File: src/rtl/pkg_ram.sv
// pkg_ram: byte type shared by the UART receiver and the hex loader RAM path
package pkg_ram;
   typedef logic [7:0] RAM_BYTE;
endpackage

File: src/rtl/dev_uart_rx.sv
// dev_uart_rx: fixed-baud 8N1 receiver producing one-cycle byte strobes for the hex loader
module dev_uart_rx #(
   parameter int CLK_FREQ = 12000000,
   parameter int BAUD     = 115200
) (
   input  logic             clk,
   input  logic             rst,
   input  logic             rx,
   output pkg_ram::RAM_BYTE data_out,
   output logic             data_en,
   output logic             frame_err,
   output logic             busy
);
   localparam int CLKS_PER_BIT = (CLK_FREQ + BAUD / 2) / BAUD;
   localparam int CW = $clog2(CLKS_PER_BIT);
   localparam logic [CW-1:0] HALF = CW'(CLKS_PER_BIT / 2 - 1);
   localparam logic [CW-1:0] LAST = CW'(CLKS_PER_BIT - 1);
   generate
      if (CLK_FREQ / BAUD < 8) begin : g_baud_check
         $error("dev_uart_rx: CLK_FREQ/BAUD must be at least 8");
      end
   endgenerate
   typedef enum logic [2:0] {IDLE, START, DATA, STOP, BREAK} state_t;
   state_t          state;
   logic            rx_m, rx_s;
   logic [CW-1:0]   cnt;
   logic [2:0]      idx;
   pkg_ram::RAM_BYTE shift;
   assign busy = state != IDLE;
   always_ff @(posedge clk) begin
      if (rst) begin
         rx_m      <= 1'b1;
         rx_s      <= 1'b1;
         state     <= IDLE;
         cnt       <= '0;
         idx       <= '0;
         shift     <= '0;
         data_out  <= '0;
         data_en   <= 1'b0;
         frame_err <= 1'b0;
      end else begin
         rx_m      <= rx;
         rx_s      <= rx_m;
         data_en   <= 1'b0;
         frame_err <= 1'b0;
         case (state)
            IDLE: begin
               cnt <= '0;
               if (!rx_s) state <= START;
            end
            START: begin
               cnt <= cnt == HALF ? '0 : cnt + CW'(1);
               idx <= '0;
               if (cnt == HALF) state <= rx_s ? IDLE : DATA;
            end
            DATA: begin
               cnt <= cnt == LAST ? '0 : cnt + CW'(1);
               if (cnt == LAST) begin
                  shift[idx] <= rx_s;
                  idx        <= idx + 3'd1;
                  if (idx == 3'd7) state <= STOP;
               end
            end
            STOP: begin
               cnt <= cnt == LAST ? '0 : cnt + CW'(1);
               if (cnt == LAST) begin
                  data_out  <= rx_s ? shift : data_out;
                  data_en   <= rx_s;
                  frame_err <= !rx_s;
                  state     <= rx_s ? IDLE : BREAK;
               end
            end
            // a held-low line stays here so a break reports only one frame_err
            BREAK: if (rx_s) state <= IDLE;
            default: state <= IDLE;
         endcase
      end
   end
endmodule

File: config.mk
export PLATFORM = asap7
export DESIGN_NAME = dev_uart_rx
export DESIGN_NICKNAME = d
export VERILOG_FILES = /design/src/rtl/pkg_ram.sv /design/src/rtl/dev_uart_rx.sv
export SDC_FILE = /design/constraint.sdc
export NUM_CORES = 1
export LEC_CHECK = 0
export BUFFER_PORTS_ARGS = -buffer_cell BUFx3_ASAP7_75t_R
export CAP_MARGIN = 30
export CORE_MARGIN = 1
export CORE_UTILIZATION = 53
export CORNER = TC
export DETAILED_ROUTE_END_ITERATION = 16
export HOLD_SLACK_MARGIN = 12.0
export PLACE_DENSITY = 0.74
export SYNTH_ARGS = -nofsm -noshare
export SYNTH_HDL_FRONTEND = slang
export SYNTH_SLANG_ARGS = --single-unit
export TNS_END_PERCENT = 10
File: constraint.sdc
# times in ps, capacitances in fF
create_clock -name clk -period 330 [get_ports clk]
set_input_delay 33 -clock clk [delete_from_list [all_inputs] [get_ports clk]]
set_output_delay 33 -clock clk [all_outputs]
set_load 2 [all_outputs]
File: asap7_excerpts/config.mk
# Excerpt of asap7/config.mk
# The design's config.mk overrides what is set with ?=.
export DONT_USE_CELLS          = *x1p*_ASAP7* *xp*_ASAP7*
export DONT_USE_CELLS          += SDF* ICG*
export IO_PLACER_H             ?= M4
export IO_PLACER_V             ?= M5
export PLACE_DENSITY ?= 0.60
export MIN_ROUTING_LAYER       ?= M2
export MIN_CLK_ROUTING_LAYER   ?= M4
export MAX_ROUTING_LAYER       ?= M7
File: asap7_excerpts/tech.lef
# Excerpt of asap7/lef/asap7_tech_1x_201209.lef
LAYER M1
  TYPE ROUTING ;
  DIRECTION VERTICAL ;
  PITCH 0.036 ;
  WIDTH 0.018 ;
END M1
LAYER M2
  TYPE ROUTING ;
  DIRECTION HORIZONTAL ;
  WIDTH 0.018 ;
  PITCH 0.045 0.036 ;
END M2
LAYER M3
  TYPE ROUTING ;
  DIRECTION VERTICAL ;
  PITCH 0.036 ;
  WIDTH 0.018 ;
END M3
LAYER M4
  TYPE ROUTING ;
  DIRECTION HORIZONTAL ;
  PITCH 0.048 ;
  WIDTH 0.024 ;
END M4
LAYER M5
  TYPE ROUTING ;
  DIRECTION VERTICAL ;
  PITCH 0.048 ;
  WIDTH 0.024 ;
END M5
LAYER M6
  TYPE ROUTING ;
  DIRECTION HORIZONTAL ;
  PITCH 0.064 ;
  WIDTH 0.032 ;
END M6
LAYER M7
  TYPE ROUTING ;
  DIRECTION VERTICAL ;
  PITCH 0.064 ;
  WIDTH 0.032 ;
  TYPE ROUTING ;
  DIRECTION VERTICAL ;
END M7
# Excerpt of asap7/lef/asap7sc7p5t_28_R_1x_220121a.lef
SITE asap7sc7p5t
  CLASS CORE ;
  SIZE 0.054 BY 0.270 ;
END asap7sc7p5t
File: asap7_excerpts/setRC.tcl
# Excerpt of asap7/setRC.tcl
# Resistance in kohm and capacitance in fF, per um of wire. Final timing uses extracted values instead.
set_layer_rc -layer M2 -resistance 4.62311E-02 -capacitance 1.84542E-01
set_layer_rc -layer M3 -resistance 3.63251E-02 -capacitance 1.53955E-01
set_layer_rc -layer M4 -resistance 2.03083E-02 -capacitance 1.89434E-01
set_layer_rc -layer M5 -resistance 1.93005E-02 -capacitance 1.71593E-01
set_layer_rc -layer M6 -resistance 1.18619E-02 -capacitance 1.76146E-01
set_layer_rc -layer M7 -resistance 1.25311E-02 -capacitance 1.47030E-01
set_wire_rc -signal -resistance 3.23151E-02 -capacitance 1.73323E-01
set_wire_rc -clock -resistance 5.13971E-02 -capacitance 1.44549E-01
File: asap7_excerpts/cells.lib
/* Excerpt of the cell library that the flow read, with its values unchanged. It holds, for a
   selection of cell families, the type with the most total area after synthesis (run 1). Some cells
   of the worst setup path after layout (run 1) are included. Delay tables are given for some arcs
   of that path, cut to the rows and columns near its slews and loads. Of an arc's conditions, only
   those that set its delay on the path are kept. Units and nominal conditions, the same in each
   file, are given once. Everything else is left out. */
/* asap7/lib/NLDM/asap7sc7p5t_INVBUF_RVT_TT_nldm_220122.lib.gz */
library (asap7sc7p5t_INVBUF_RVT_TT_nldm_211120) {
  delay_model : table_lookup;
  capacitive_load_unit (1,ff);
  leakage_power_unit : "1pW";
  time_unit : "1ps";
  voltage_unit : "1V";
  nom_temperature : 25;
  nom_voltage : 0.7;
  operating_conditions (PVT_0P7V_25C) {
    process : 1;
    temperature : 25;
    voltage : 0.7;
  }
  cell (INVx1_ASAP7_75t_R) {
    area : 0.04374;
    leakage_power () {
      value : 51.1588;
    }
    pin (Y) {
      direction : output;
      function : "!A";
      max_capacitance : 46.08;
    }
    pin (A) {
      direction : input;
      capacitance : 0.619928;
    }
  }
}
/* asap7/lib/NLDM/asap7sc7p5t_OA_RVT_TT_nldm_211120.lib.gz */
library (asap7sc7p5t_OA_RVT_TT_nldm_211120) {
  lu_table_template (delay_template_7x7_x1) {
    variable_1 : input_net_transition;
    variable_2 : total_output_net_capacitance;
  }
  cell (OA211x2_ASAP7_75t_R) {
    area : 0.11664;
    leakage_power () {
      value : 158.446;
    }
    pin (Y) {
      direction : output;
      function : "(A1 * B * C) + (A2 * B * C)";
      max_capacitance : 92.16;
      timing () {
        related_pin : "B";
        timing_sense : positive_unate;
        timing_type : combinational;
        when : "(A1 * A2 * C)";
        cell_fall (delay_template_7x7_x1) {
          index_1 ("10, 20");
          index_2 ("1.44, 2.88");
          values ( \
            "36.8354, 40.8781", \
            "40.1358, 44.159" \
          );
        }
      }
    }
    pin (A1) {
      direction : input;
      capacitance : 0.488092;
    }
    pin (A2) {
      direction : input;
      capacitance : 0.516908;
    }
    pin (B) {
      direction : input;
      capacitance : 0.393812;
    }
    pin (C) {
      direction : input;
      capacitance : 0.404454;
    }
  }
}
/* asap7/lib/NLDM/asap7sc7p5t_SEQ_RVT_TT_nldm_220123.lib */
library (asap7sc7p5t_SEQ_RVT_TT_nldm_220123) {
  lu_table_template (delay_template_7x7) {
    variable_1 : input_net_transition;
    variable_2 : total_output_net_capacitance;
  }
  cell (DFFHQNx1_ASAP7_75t_R) {
    area : 0.2916;
    leakage_power () {
      value : 229.737;
    }
    pin (QN) {
      direction : output;
      function : "IQN";
      max_capacitance : 46.08;
      timing () {
        related_pin : "CLK";
        timing_sense : non_unate;
        timing_type : rising_edge;
        cell_fall (delay_template_7x7) {
          index_1 ("20, 40, 80");
          index_2 ("2.88, 5.76, 11.52");
          values ( \
            "63.9543, 76.3841, 97.0178", \
            "69.5821, 82.014, 102.663", \
            "77.3232, 89.7627, 110.403" \
          );
        }
      }
    }
    pin (CLK) {
      direction : input;
      capacitance : 0.474736;
    }
    pin (D) {
      direction : input;
      capacitance : 0.558822;
    }
    ff (IQN,IQNN) {
      clocked_on : "CLK";
      next_state : "!D";
    }
  }
}
/* asap7/lib/NLDM/asap7sc7p5t_SIMPLE_RVT_TT_nldm_211120.lib.gz */
library (asap7sc7p5t_SIMPLE_RVT_TT_nldm_211120) {
  lu_table_template (delay_template_7x7_x1) {
    variable_1 : input_net_transition;
    variable_2 : total_output_net_capacitance;
  }
  cell (AND3x1_ASAP7_75t_R) {
    area : 0.08748;
    leakage_power () {
      value : 100.76;
    }
    pin (Y) {
      direction : output;
      function : "(A * B * C)";
      max_capacitance : 46.08;
    }
    pin (A) {
      direction : input;
      capacitance : 0.589755;
    }
    pin (B) {
      direction : input;
      capacitance : 0.553015;
    }
    pin (C) {
      direction : input;
      capacitance : 0.55229;
    }
  }
  cell (NAND2x1_ASAP7_75t_R) {
    area : 0.08748;
    leakage_power () {
      value : 91.2355;
    }
    pin (Y) {
      direction : output;
      function : "(!A) + (!B)";
      max_capacitance : 46.08;
    }
    pin (A) {
      direction : input;
      capacitance : 0.990183;
    }
    pin (B) {
      direction : input;
      capacitance : 0.990331;
    }
  }
  cell (OR2x2_ASAP7_75t_R) {
    area : 0.08748;
    pin (Y) {
      direction : output;
      function : "(A) + (B)";
      max_capacitance : 92.16;
      timing () {
        related_pin : "A";
        timing_sense : positive_unate;
        timing_type : combinational;
        cell_fall (delay_template_7x7_x1) {
          index_1 ("20, 40");
          index_2 ("1.44, 2.88, 5.76");
          values ( \
            "27.2694, 30.695, 36.3814", \
            "31.9169, 35.3714, 41.1203" \
          );
        }
      }
    }
    pin (A) {
      direction : input;
      capacitance : 0.506717;
    }
    pin (B) {
      direction : input;
      capacitance : 0.520764;
    }
  }
  cell (OR3x1_ASAP7_75t_R) {
    area : 0.08748;
    pin (Y) {
      direction : output;
      function : "(A) + (B) + (C)";
      max_capacitance : 46.08;
      timing () {
        related_pin : "C";
        timing_sense : positive_unate;
        timing_type : combinational;
        cell_fall (delay_template_7x7_x1) {
          index_1 ("20, 40, 80");
          index_2 ("2.88, 5.76");
          values ( \
            "40.6799, 50.9759", \
            "44.4442, 54.7112", \
            "50.0861, 60.5315" \
          );
        }
      }
    }
    pin (A) {
      direction : input;
      capacitance : 0.591509;
    }
    pin (B) {
      direction : input;
      capacitance : 0.553062;
    }
    pin (C) {
      direction : input;
      capacitance : 0.553348;
    }
  }
  cell (OR5x1_ASAP7_75t_R) {
    area : 0.11664;
    pin (Y) {
      direction : output;
      function : "(A) + (B) + (C) + (D) + (E)";
      max_capacitance : 46.08;
      timing () {
        related_pin : "D";
        timing_sense : positive_unate;
        timing_type : combinational;
        cell_fall (delay_template_7x7_x1) {
          index_1 ("5, 10, 20");
          index_2 ("5.76, 11.52");
          values ( \
            "68.3549, 88.8618", \
            "69.4994, 90.048", \
            "71.5095, 92.0576" \
          );
        }
      }
    }
    pin (A) {
      direction : input;
      capacitance : 0.516661;
    }
    pin (B) {
      direction : input;
      capacitance : 0.469667;
    }
    pin (C) {
      direction : input;
      capacitance : 0.468006;
    }
    pin (D) {
      direction : input;
      capacitance : 0.468636;
    }
    pin (E) {
      direction : input;
      capacitance : 0.505944;
    }
  }
}
## Word level (Yosys, flattened, before mapping)

Index checks and enable logic that the tools add are counted.

| storage, ports and cells | value |
|---|---|
| bits in registers | 33 |
| bits in latches | 0 |
| bits in writable memories | 0 |
| bits in read-only memories | 0 |
| input bits | 3 |
| word-level logic and storage cells | 57 |
| memories | 0 |

| operators by class | value |
|---|---|
| add/subtract/negate cells | 2 |
| multiply operators | 0 |
| divide/modulo/power cells | 0 |
| magnitude comparators | 2 |
| eq/ne operators | 13 |
| shifts and indexed selects | 0 |
| muxes and demuxes | 17 |
| bitwise logic cells | 2 |
| reductions and logical operators | 12 |

Operators with widths:

| kind | number |
|---|---|
| two-way mux 3 bit | 8 |
| case mux 7 bit (3 select lines) | 1 |
| case mux 3 bit (5 select lines) | 1 |
| two-way mux 7 bit | 2 |
| inequality test 2 bit (second input constant) | 6 |
| bitwise mux 8 bit | 1 |
| adder 7 x 1 -> 7 bit (second input constant) | 1 |
| equality test 7 x 6 -> 1 bit (second input constant) | 1 |
| equality test 7 bit (second input constant) | 1 |
| equality test 3 x 2 -> 1 bit (second input constant) | 2 |
| equality test 3 bit (second input constant) | 2 |
| case mux 3 bit (2 select lines) | 1 |
| AND reduction 6 bit | 1 |
| nonzero test 3 bit | 2 |
| < comparator 3 x 4 -> 1 bit (second input constant) | 1 |
| AND reduction 2 bit | 2 |
| adder 3 x 1 -> 3 bit (second input constant) | 1 |
| demux 1 bit (select 3 bit) | 1 |
| equality test 3 x 1 -> 1 bit (second input constant) | 1 |
| greater-or-equal comparator 3 x 1 -> 1 bit (second input constant) | 1 |
| logical NOT 3 bit | 1 |
| AND reduction 3 bit | 1 |
| OR reduction 3 bit | 1 |
| two-way mux 2 bit | 1 |
| 6 further kinds | 7 |

## Logic depth before layout (Yosys ltp)

Gate-level depths: netlist (run 1).

| depth | value |
|---|---|
| depth in word-level cells | 5 |
| depth in mapped cells | 6 |
| mapped depth without buffers | 5 |

## Worst setup path before layout (run 1)

OpenSTA, ideal clock, no wires.

| timing path | value |
|---|---|
| path kind | reg-to-reg |
| from | register cnt[2] |
| to | register shift[7] |
| setup time | 20.2 ps |
| data arrival time | 268.0 ps |
| data required time | 309.8 ps |
| setup slack | 41.7 ps |
| cell stages (with the launch flop) | 7 |
| clock period less this slack | 288.3 ps |
| cells stage by stage | DFFHQNx1 > OR2x2 > OR5x1 > BUFx3 > OR4x1 > NAND2x1 > OA211x2 |

| between the ends | value |
|---|---|
| longest elaborated chain between the ends | 2 |

Ends and longest elaborated chain:

| item | RTL line | source |
|---|---|---|
| start: declaration | dev_uart_rx.sv:26 | `logic [CW-1:0] cnt;` |
| start signal: assignment | dev_uart_rx.sv:52 | `cnt <= cnt == HALF ? '0 : cnt + CW'(1);` |
| start signal: assignment | dev_uart_rx.sv:57 | `cnt <= cnt == LAST ? '0 : cnt + CW'(1);` |
| start signal: assignment | dev_uart_rx.sv:65 | `cnt <= cnt == LAST ? '0 : cnt + CW'(1);` |
| equality test 7 bit | dev_uart_rx.sv:58 | `if (cnt == LAST) begin` |
| AND reduction 2 bit (no source line) | n/a |  |
| end signal: indexed assignment | dev_uart_rx.sv:59 | `shift[idx] <= rx_s;` |
| end: declaration | dev_uart_rx.sv:28 | `pkg_ram::RAM_BYTE shift;` |

Every way passes these cells.
A chain may end at the register's enable or synchronous reset.

## Worst setup path in the final report (run 1)

| timing path | value |
|---|---|
| from | register cnt[0] |
| to | register shift[6] |

Same word-level chain as after synthesis.

## The excerpt's cells in the synthesized netlist (run 1)

Instances and area:

| cell type | number | total area (um^2) |
|---|---|---|
| DFFHQNx1 | 33 | 9.623 |
| NAND2x1 | 19 | 1.662 |
| OA211x2 | 14 | 1.633 |
| AND3x1 | 15 | 1.312 |
| INVx1 | 27 | 1.181 |
| OR3x1 | 11 | 0.962 |
| OR5x1 | 7 | 0.816 |
| OR2x2 | 6 | 0.525 |
| other types (17) | 48 | 4.986 |
| all cells | 180 | 22.701 |

## Worst setup path after layout (run 1), arc by arc

Loads are pin plus wire capacitance. Wire resistance can move a delay away from a plain table lookup.

| start of the path | value |
|---|---|
| path kind | reg-to-reg |
| launch clock arrival | 51.0 ps |

Arcs:

| cell type | arc | transitions | wire delay to the input (ps) | input transition (ps) | output load (fF) | arc delay (ps) | arrival at the output (ps) |
|---|---|---|---|---|---|---|---|
| DFFHQNx1 | CLK -> QN | rise -> fall | 0.0 | 31.2 | 3.38 | 69.2 | 120.2 |
| OR2x2 | A -> Y | fall -> fall | 0.1 | 38.9 | 1.18 | 31.0 | 151.4 |
| OR5x1 | D -> Y | fall -> fall | 0.1 | 10.7 | 6.93 | 73.3 | 224.8 |
| OR3x1 | C -> Y | fall -> fall | 1.0 | 61.0 | 4.43 | 52.8 | 278.6 |
| OR4x1 | D -> Y | fall -> fall | 0.2 | 38.7 | 0.54 | 41.7 | 320.5 |
| OA211x2 | B -> Y | fall -> fall | 0.0 | 13.3 | 0.69 | 35.8 | 356.4 |

| end of the path | value |
|---|---|
| data arrival time | 356.4 ps |
| data required time | 379.6 ps |
| setup slack | 23.2 ps |

==> impl_metrics.ini, run 1 <==
[grt]
global_route_wire_length_before_repair_microns = 648
grt_max_degree = 18
global_route.overflow_total = 0
first_global_vias = 1535
track_usage_pct = 7.123

[logic_synthesis]
synth_ff_type = DFFHQNx1
async_reset_ff_share_pct = 0
yosysWarningCount = 1
synth_cells = 180
count_of_cell_types_in_the_netlist = 25
mappedNetlistArea_sq_um = 22.70
yosys_register_bits = 33
synthesis.nets = 183
synthDominantAreaCellType = DFFHQNx1
synth.top_cells.by_area = DFFHQNx1 42%, NAND2x1 7.3%, OA211x2 7.2%
netlist.area_leader.share_pct = 42.39
postSynthAreaPerCell_sq_um = 0.1261
seq_area_frac_synth_pct = 42.39

[drt]
finalWirelength_microns = 375
number_of_remaining_drc_errors = 0
viasPerCell = 6.420
route.antenna.remaining_nets = 0
route.layer.m2.wl_microns = 142
detailroute.wirelength.m4_microns = 27
drt_first_iter_violations = 15
wl_per_cell_microns = 1.500
routed-via-count = 1605
top_signal_layer_used = M5
m3RoutedLength_microns = 193
drt_first_pass_iters = 4

[die]
die_y_microns = 8.544
num_io_pins = 14
fp.coreArea_sq_um = 40.24
floorplan.die_area_sq_um = 73.00
initial_cell_density_of_the_core_pct = 56.41
fp-row-count = 23
die_width_microns = 8.544

[critical_path]
path_delay_family = simple AND/OR/NAND/NOR gates
worstReg2RegStart = cnt[0]$_SDFFE_PP0P_
cp_cell_sequence = OR2x2 -> OR5x1 -> OR3x1 -> OR4x1 -> OA211x2
worst_path_max_delay_cell = OR5x1
timing.critical_path.depth = 5
crit_path_max_fanout = 10
worstPathRequired_ps = 380
r2r.worst_path.cells = 5
path_class = reg -> reg
worst_setup_path_startpoint = cnt[0]$_SDFFE_PP0P_
reg2reg_setup_slack_ps = 23
worstSetupEndpointType = register
setup.worst_path.start_class = register
critical_path_arrival_ps = 356
slowest_delay_ps = 73
path_buf_inv = 0

[timing]
fin_tns_setup_ps = 0
clock-skew-final_ps = 4.511
max-slew-margin-rel_pct = 64.40
tightest_slew_ps = 113.9
setup_violations = 0
rsz0062_at_grt = false
hold_slack_ps = 18.52
final.period_utilization_pct = 92.98
max_clock_freq_mhz = 3259
post-route-min-period_ps = 306.8
timing_hold_violations_final = 0
maxSlewViolCount = 0
final_critical_path_setup_slack_ps = 23.18

[clock_tree]
tritoncts.num_buffers = 5
cts_tree = built
path_clk_slew_ps = 33
max_root_sink_buffers = 2
clkLatencyLatePin_ps = 52
sinks_on_the_clock_net = 33
htree_num_levels = 2
cts_root_buffer = BUFx2
cts_repair_resize_count = 0

[hold_path]
hold_depth = 3
hold_path.startpoint = rst
hold_path.class = in -> reg

[outcome]
status = complete, no violations

[final_layout]
fillerInstances = 225
finalNetCount = 206
proportion_of_layout_cells_with_a_drive_suffix_above_1_pct = 31.37
layout_commonest_cell = DFFHQNx1
core_utilization_of_the_finished_layout_pct = 65.07
area_growth_from_synthesis_to_layout_pct = 15.35
diodes = 0
most-common-layout-cells = 33 x DFFHQNx1, 27 x INVx1, 19 x NAND2x1, 19 x BUFx3, 15 x AND3x1

[power]
pleak_nw = 24.83
finalPower_w = 0.0002251
vdd_drop_max_mv = 3.402
pwr_cell_area_nw_per_um2 = 8594

[job]
maxCapViolCount = 0

[placement]
place_congestion = 0.4962
dp_slack_ps = 27.49
dp_hpwl_microns = 273.8
portBuffers = 13
==> tightest hold or removal path, cell delays in order <==
cell and delay [ps]:
BUFx2 15, BUFx3 18, OR2x2 22
==> cell type report <==
| cell class | count | area, sq um | share of cell area [%] |
|---|---|---|---|
| clock buffer | 6 | 0.5686 | 2.171 |
| clock inverter | 2 | 0.1458 | 0.5568 |
| inverter | 27 | 1.181 | 4.510 |
| multi-input combinational | 113 | 11.37 | 43.43 |
| sequential | 33 | 9.623 | 36.75 |
| tap | 46 | 1.341 | 5.122 |
| timing repair buffer | 23 | 1.954 | 7.461 |
==> cells in the mapped netlist (3+ instances only) <==
library cell and number:
OA21x2 4, NOR2x1 6, OA211x2 14, DFFHQNx1 33, AO32x1 3, OR3x1 11, AND3x1 15, OR2x2 6
AND2x2 7, OR4x1 4, OR5x1 7, INVx1 27, AND4x1 4, NAND2x1 19, BUFx2 6
==> sequential cells by signal, summed over array words and instances, names as in the netlist <==
signal and count:
data_out 8, shift 8, cnt 7, idx 3, state 3, data_en 1
frame_err 1, rx_m 1, rx_s 1
==> per-layer routing <==
metal	track usage [%]	vias to the layer above
M2	14.50	852
M3	14.97	64
M7	0	-
M1	-	675
M6	0	0
M5	2.728	0
M4	2.541	14
==> repair_timing <==
item                                   4_1_cts  5_1_grt
hold buffers                                 3        1
setup buffers                                0        0
endpoints found under the hold margin        4        1
==> through the flow <==
step                cell area, sq um  instances
CTS                            26.11        249
detailed placement             25.18        238
global route                   26.19        250
finish                         26.19        250
global placement               25.18        238
floorplan                      22.70        180
==> report_power, final <==
| part | leakage [nW] | internal (W) | switching, W |
|---|---|---|---|
| Sequential | 7.23 | 0.000121 | 0.00000373 |
| Clock | 0.801 | 0.0000305 | 0.0000413 |
| Combinational | 16.8 | 0.0000142 | 0.0000140 |
| Total | 24.8 | 0.000166 | 0.0000590 |
==> worst paths after layout <==
check / endpoint
max: shift[6]$_SDFFE_PP0P_
min: rx_m$_SDFF_PP1_
max reg2reg: shift[6]$_SDFFE_PP0P_
min reg2reg: rx_s$_SDFF_PP1_
==> cells by family after synthesis <==
logic type | Yosys count | synth area share (%)
buf+inv | 34 | 7.514
xor+xnor | 2 | 1.413
compound gates | 31 | 16.31
flops | 33 | 42.39
simple gates | 80 | 32.37
(Power assumes the default switching activity.)
==> inputs of run 2 (changes only) <==
--- a/config.mk
+++ b/config.mk
@@ -12,7 +12,9 @@
 export CORNER = TC
 export DETAILED_ROUTE_END_ITERATION = 16
 export HOLD_SLACK_MARGIN = 12.0
+export MAX_ROUTING_LAYER = M5
 export PLACE_DENSITY = 0.74
+export SETUP_SLACK_MARGIN = 15.0
 export SYNTH_ARGS = -nofsm -noshare
 export SYNTH_HDL_FRONTEND = slang
 export SYNTH_SLANG_ARGS = --single-unit
==> run 2 against run 1 <==
Compared with the run above:
- cell area is the same
- utilization is the same
- critical path depth is the same
- largest power group unchanged
- first-iteration DRC count shrank 20%
- critical path type unchanged
- hold slack is essentially flat
==> impl_metrics.ini, run 2 (synthesized netlist as in run 1, its figures left out) <==
[power]
switching_share_pct = 26.24
pleak_nw = 24.83
finalPower_w = 0.0002251
cellInternalPower_w = 0.0001660
vdd_drop_max_mv = 3.413
power_switching_w = 0.00005907
combinational_power_share_pct = 12.6
pwr_cell_area_nw_per_um2 = 8597
clock_power_share_pct = 31.9
share_seq_of_total_power_pct = 55.5

[final_layout]
fillerInstances = 225
proportion_of_layout_cells_with_a_drive_suffix_above_1_pct = 31.37
most-common-layout-cells = 33 x DFFHQNx1, 27 x INVx1, 19 x NAND2x1, 19 x BUFx3, 15 x AND3x1
finalNetCount = 206
registers_with_the_most_flip_flops = data_out (8), shift (8), cnt (7)
register_area_sq_um = 9.623
layout_commonest_cell = DFFHQNx1
area_growth_from_synthesis_to_layout_pct = 15.35
diodes = 0
multi_input_comb_area_sq_um = 11.37

[clock_tree]
cts_repair_resize_count = 0
tritoncts.num_buffers = 5
max_root_sink_buffers = 2
htree_num_levels = 2
clkLatencyLatePin_ps = 52
post_cts_hold_buffer_count = 3
post-cts-setup-buffers = 0
path_clk_slew_ps = 32
cts_tree = built
sinks_on_the_clock_net = 33
cts_root_buffer = BUFx2

[grt]
first_global_vias = 1528
global_route_wire_length_before_repair_microns = 650
global_route.overflow_total = 0
track_usage_pct = 9.322
grt_max_degree = 18

[die]
fp.coreArea_sq_um = 40.24
die_y_microns = 8.544
floorplan.die_area_sq_um = 73.00
fp-row-count = 23
die_width_microns = 8.544
initial_cell_density_of_the_core_pct = 56.41
num_io_pins = 14

[drt]
number_of_remaining_drc_errors = 0
wl_per_cell_microns = 1.504
viasPerCell = 6.448
drt_first_iter_violations = 12
m3RoutedLength_microns = 193
finalWirelength_microns = 376
routed-via-count = 1612
detailroute.wirelength.m4_microns = 28
route.layer.m2.wl_microns = 144
route.antenna.remaining_nets = 0
drt_first_pass_iters = 2

[timing]
maxSlewViolCount = 0
timing_hold_violations_final = 0
tightest_slew_ps = 113.7
clock-skew-final_ps = 4.534
max-slew-margin-rel_pct = 64.46
fin_tns_setup_ps = 0
setup_violations = 0
post-route-min-period_ps = 308.4
max_clock_freq_mhz = 3242
rsz0062_at_grt = false
hold_slack_ps = 18.53
final.period_utilization_pct = 93.47
final_critical_path_setup_slack_ps = 21.56

[critical_path]
crit_path_max_fanout = 10
worstSetupEndpointType = register
path_class = reg -> reg
worstPathRequired_ps = 379
critical_path_arrival_ps = 358
setup.worst_path.start_class = register

[placement]
place_congestion = 0.5419
dp_slack_ps = 27.46
dp_hpwl_microns = 273.8
portBuffers = 13

[hold_path]
hold_path.class = in -> reg

[job]
maxCapViolCount = 0

[outcome]
status = complete, no violations
run 2: power by group through the flow:
stage	Sequential, W	Clock (W)	Combinational, W
floorplan	0.000130	0	0.0000223
global placement	0.000130	0	0.0000267
detailed placement	0.000130	0	0.0000272
CTS	0.000125	0.0000727	0.0000279
global route	0.000125	0.0000768	0.0000295
finish	0.000125	0.0000719	0.0000283
run 2: worst paths after layout:
check	startpoint	end	slack, ps	depth (start not counted)
setup / recovery	cnt[0]$_SDFFE_PP0P_	shift[6]$_SDFFE_PP0P_	22	5
setup reg to reg	cnt[0]$_SDFFE_PP0P_	shift[6]$_SDFFE_PP0P_	22	5
hold reg to reg	rx_m$_SDFF_PP1_	rx_s$_SDFF_PP1_	46	1
hold / removal	rst	rx_m$_SDFF_PP1_	19	3
run 2: final cells by class:
| type | instances | share of cell area [%] |
|---|---|---|
| clock inverter | 2 | 0.5568 |
| tap | 46 | 5.122 |
| multi-input combinational | 113 | 43.43 |
| clock buffer | 6 | 2.171 |
| sequential | 33 | 36.75 |
| inverter | 27 | 4.510 |
| timing repair buffer | 23 | 7.461 |
run 2: worst max-delay path: stages, from the launching register on:
cell and delay, ps:
DFFHQNx1 69, OR2x2 31, OR5x1 74, OR3x1 53
OR4x1 42, OA211x2 36
run 2: metrics by stage:
stage	util, %	area (sq um)	std cells
after floorplan	-	22.70	180
after global placement	62.57	25.18	238
after detailed placement	62.57	25.18	238
after CTS	64.89	26.11	249
after global routing	65.07	26.19	250
final	65.07	26.19	250
run 2: layer usage:
metal / GRT usage, % / share of wire (%) / vias to the layer above
M1: - / - / 675
M2: 14.71 / 38 / 851
M3: 14.92 / 51 / 70
M4: 2.423 / 7.4 / 16
M5: 2.728 / 2.7 / 0
M6: - / 0 / 0
M7: - / 0 / -
==> inputs of run 3 (changes only) <==
--- a/config.mk
+++ b/config.mk
@@ -13,7 +13,7 @@
 export DETAILED_ROUTE_END_ITERATION = 16
 export HOLD_SLACK_MARGIN = 12.0
 export MAX_ROUTING_LAYER = M5
-export PLACE_DENSITY = 0.74
+export PLACE_DENSITY = 0.76
 export SETUP_SLACK_MARGIN = 15.0
 export SYNTH_ARGS = -nofsm -noshare
 export SYNTH_HDL_FRONTEND = slang
==> constraint.sdc (replaced) <==
# times in ps, capacitances in fF
create_clock -name clk -period 280 [get_ports clk]
set_input_delay 28 -clock clk [delete_from_list [all_inputs] [get_ports clk]]
set_output_delay 28 -clock clk [all_outputs]
set_load 2 [all_outputs]
==> run 3 against run 2 <==
Compared with the run above:
- clock skew increased by 0.12 ps
- global-route usage increased by 0.27 points
- non-clock buffer count is 11 higher
- sequential share of layout area down 1.2 points
- cell area up 3.5%
==> impl_metrics.ini, run 3 (synthesized netlist as in run 1, its figures left out) <==
[grt]
track_usage_pct = 9.596
global_route.overflow_total = 0
global_route_wire_length_before_repair_microns = 665
grt_max_degree = 19
first_global_vias = 1547

[timing]
max-slew-margin-rel_pct = 64.72
hold_slack_ps = 18.30
timing_hold_violations_final = 0
post-route-min-period_ps = 270.9
tightest_slew_ps = 112.9
clock-skew-final_ps = 4.654
final_critical_path_setup_slack_ps = 9.052
maxSlewViolCount = 0
rsz0062_at_grt = true
setup_violations = 0
final.period_utilization_pct = 96.77
max_clock_freq_mhz = 3691

[drt]
wl_per_cell_microns = 1.494
number_of_remaining_drc_errors = 0
finalWirelength_microns = 390
viasPerCell = 6.356
routed-via-count = 1659
drt_first_iter_violations = 51
route.antenna.remaining_nets = 0
drt_first_pass_iters = 4

[critical_path]
setup.worst_path.start_class = register
reg2reg_setup_slack_ps = 9
critical_path_arrival_ps = 318
worstReg2RegStart = cnt[1]$_SDFFE_PP0P_
worstPathRequired_ps = 327
crit_path_max_fanout = 7
r2r.worst_path.cells = 6
path_class = reg -> reg
worst_r2r_endpoint = state[1]$_SDFFE_PP0P_
worstSetupEndpointType = register

[clock_tree]
max_root_sink_buffers = 2
htree_num_levels = 2
cts_root_buffer = BUFx2
path_clk_slew_ps = 31
cts_tree = built
tritoncts.num_buffers = 5
clkLatencyLatePin_ps = 51
sinks_on_the_clock_net = 33

[power]
share_seq_of_total_power_pct = 56.2
clock_power_share_pct = 29.1
pleak_nw = 26.96
vdd_drop_max_mv = 3.178
power_switching_w = 0.00006714
combinational_power_share_pct = 14.6
switching_share_pct = 25.93
cellInternalPower_w = 0.0001918
pwr_cell_area_nw_per_um2 = 9553

[hold_path]
timing.hold.worst_endpoint = shift[1]$_SDFFE_PP0P_
hold_path.class = in -> reg
hold_path.startpoint = rst
hold_depth = 4

[die]
num_io_pins = 14
fp.coreArea_sq_um = 40.24
floorplan.die_area_sq_um = 73.00
fp-row-count = 23
die_width_microns = 8.544
initial_cell_density_of_the_core_pct = 56.41
die_y_microns = 8.544

[placement]
dp_hpwl_microns = 285.2
portBuffers = 13
dp_slack_ps = 9.544
place_congestion = 0.5462
placement.cell_area_sq_um = 25.88

[job]
maxCapViolCount = 0

[final_layout]
final_cell_area_sq_um = 27.10
diodes = 0
area_growth_from_synthesis_to_layout_pct = 19.40
most-common-layout-cells = 33 x DFFHQNx1, 28 x BUFx3, 27 x INVx1
finalNetCount = 217
proportion_of_layout_cells_with_a_drive_suffix_above_1_pct = 34.88
registers_with_the_most_flip_flops = data_out (8), shift (8), cnt (7)
layout_commonest_cell = DFFHQNx1

[outcome]
status = complete, no violations
run 3: cell types whose count changed in the layout (fill, tap and decap cells not counted), sizes merged:
cell / previous run / this run
BUF: 29 / 41
INV: 29 / 28
run 3: worst max-delay path, stage by stage, from the launching register on:
cell and delay (ps):
DFFHQNx1 58, OR2x2 28, OR5x1 67, BUFx3 33, AO221x1 31, AO32x1 31, AND2x2 20
run 3: stage by stage:
stage	total power, W	utilization (%)	setup TNS, ps	instances
floorplan	0.0001794	-	-6.649	180
global placement	0.0001878	64.31	0	246
detailed placement	0.0001884	64.31	0	246
CTS	0.0002598	67.36	0	261
global route	0.0002664	67.36	0	261
finish	0.0002589	67.36	0	261
run 3: layout make-up:
type / count / area, sq um
well taps: 46 / 1.341
fillers: 224 / 13.14
inverters: 27 / 1.181
flip-flops and latches: 33 / 9.623
clock inverters: 1 / 0.07290
clock buffers: 7 / 0.5540
multi-input cells: 113 / 11.37
repair buffers: 34 / 2.960
run 3: worst max path at each step:
stage	from	to	slack, ps
finish	cnt[1]$_SDFFE_PP0P_	state[1]$_SDFFE_PP0P_	9
global route	cnt[1]$_SDFFE_PP0P_	data_out[5]$_SDFFE_PP0P_	3
CTS	cnt[1]$_SDFFE_PP0P_	state[1]$_SDFFE_PP0P_	12
detailed placement	cnt[1]$_SDFFE_PP0P_	shift[1]$_SDFFE_PP0P_	10
global placement	cnt[1]$_SDFFE_PP0P_	shift[1]$_SDFFE_PP0P_	13
floorplan	cnt[2]$_SDFFE_PP0P_	shift[7]$_SDFFE_PP0P_	-6
run 3: power by group through the flow:
stage                     logic (W)  clock network [W]  registers, W
after global routing      0.0000396          0.0000812      0.000146
after CTS                 0.0000378          0.0000765      0.000145
final                     0.0000379          0.0000755      0.000146
after detailed placement  0.0000367                  0      0.000152
after global placement    0.0000362                  0      0.000152
after floorplan           0.0000263                  0      0.000153
run 3: metal layers:
metal	up-vias	global-route usage, %	routed length [microns]
M3	66	15.10	197
M2	881	15.67	157
M6	0	-	0
M4	15	2.600	25
M7	-	-	0
M1	697	-	-
M5	0	2.480	8
run 3: what timing repair did:
item	in CTS	in global routing
setup buffers	2	0
pin swaps	4	0
setup endpoints to repair	8	21
gates resized for setup	2	0
cloned	1	0
hold buffers	4	0
endpoints found under the hold margin	4	0
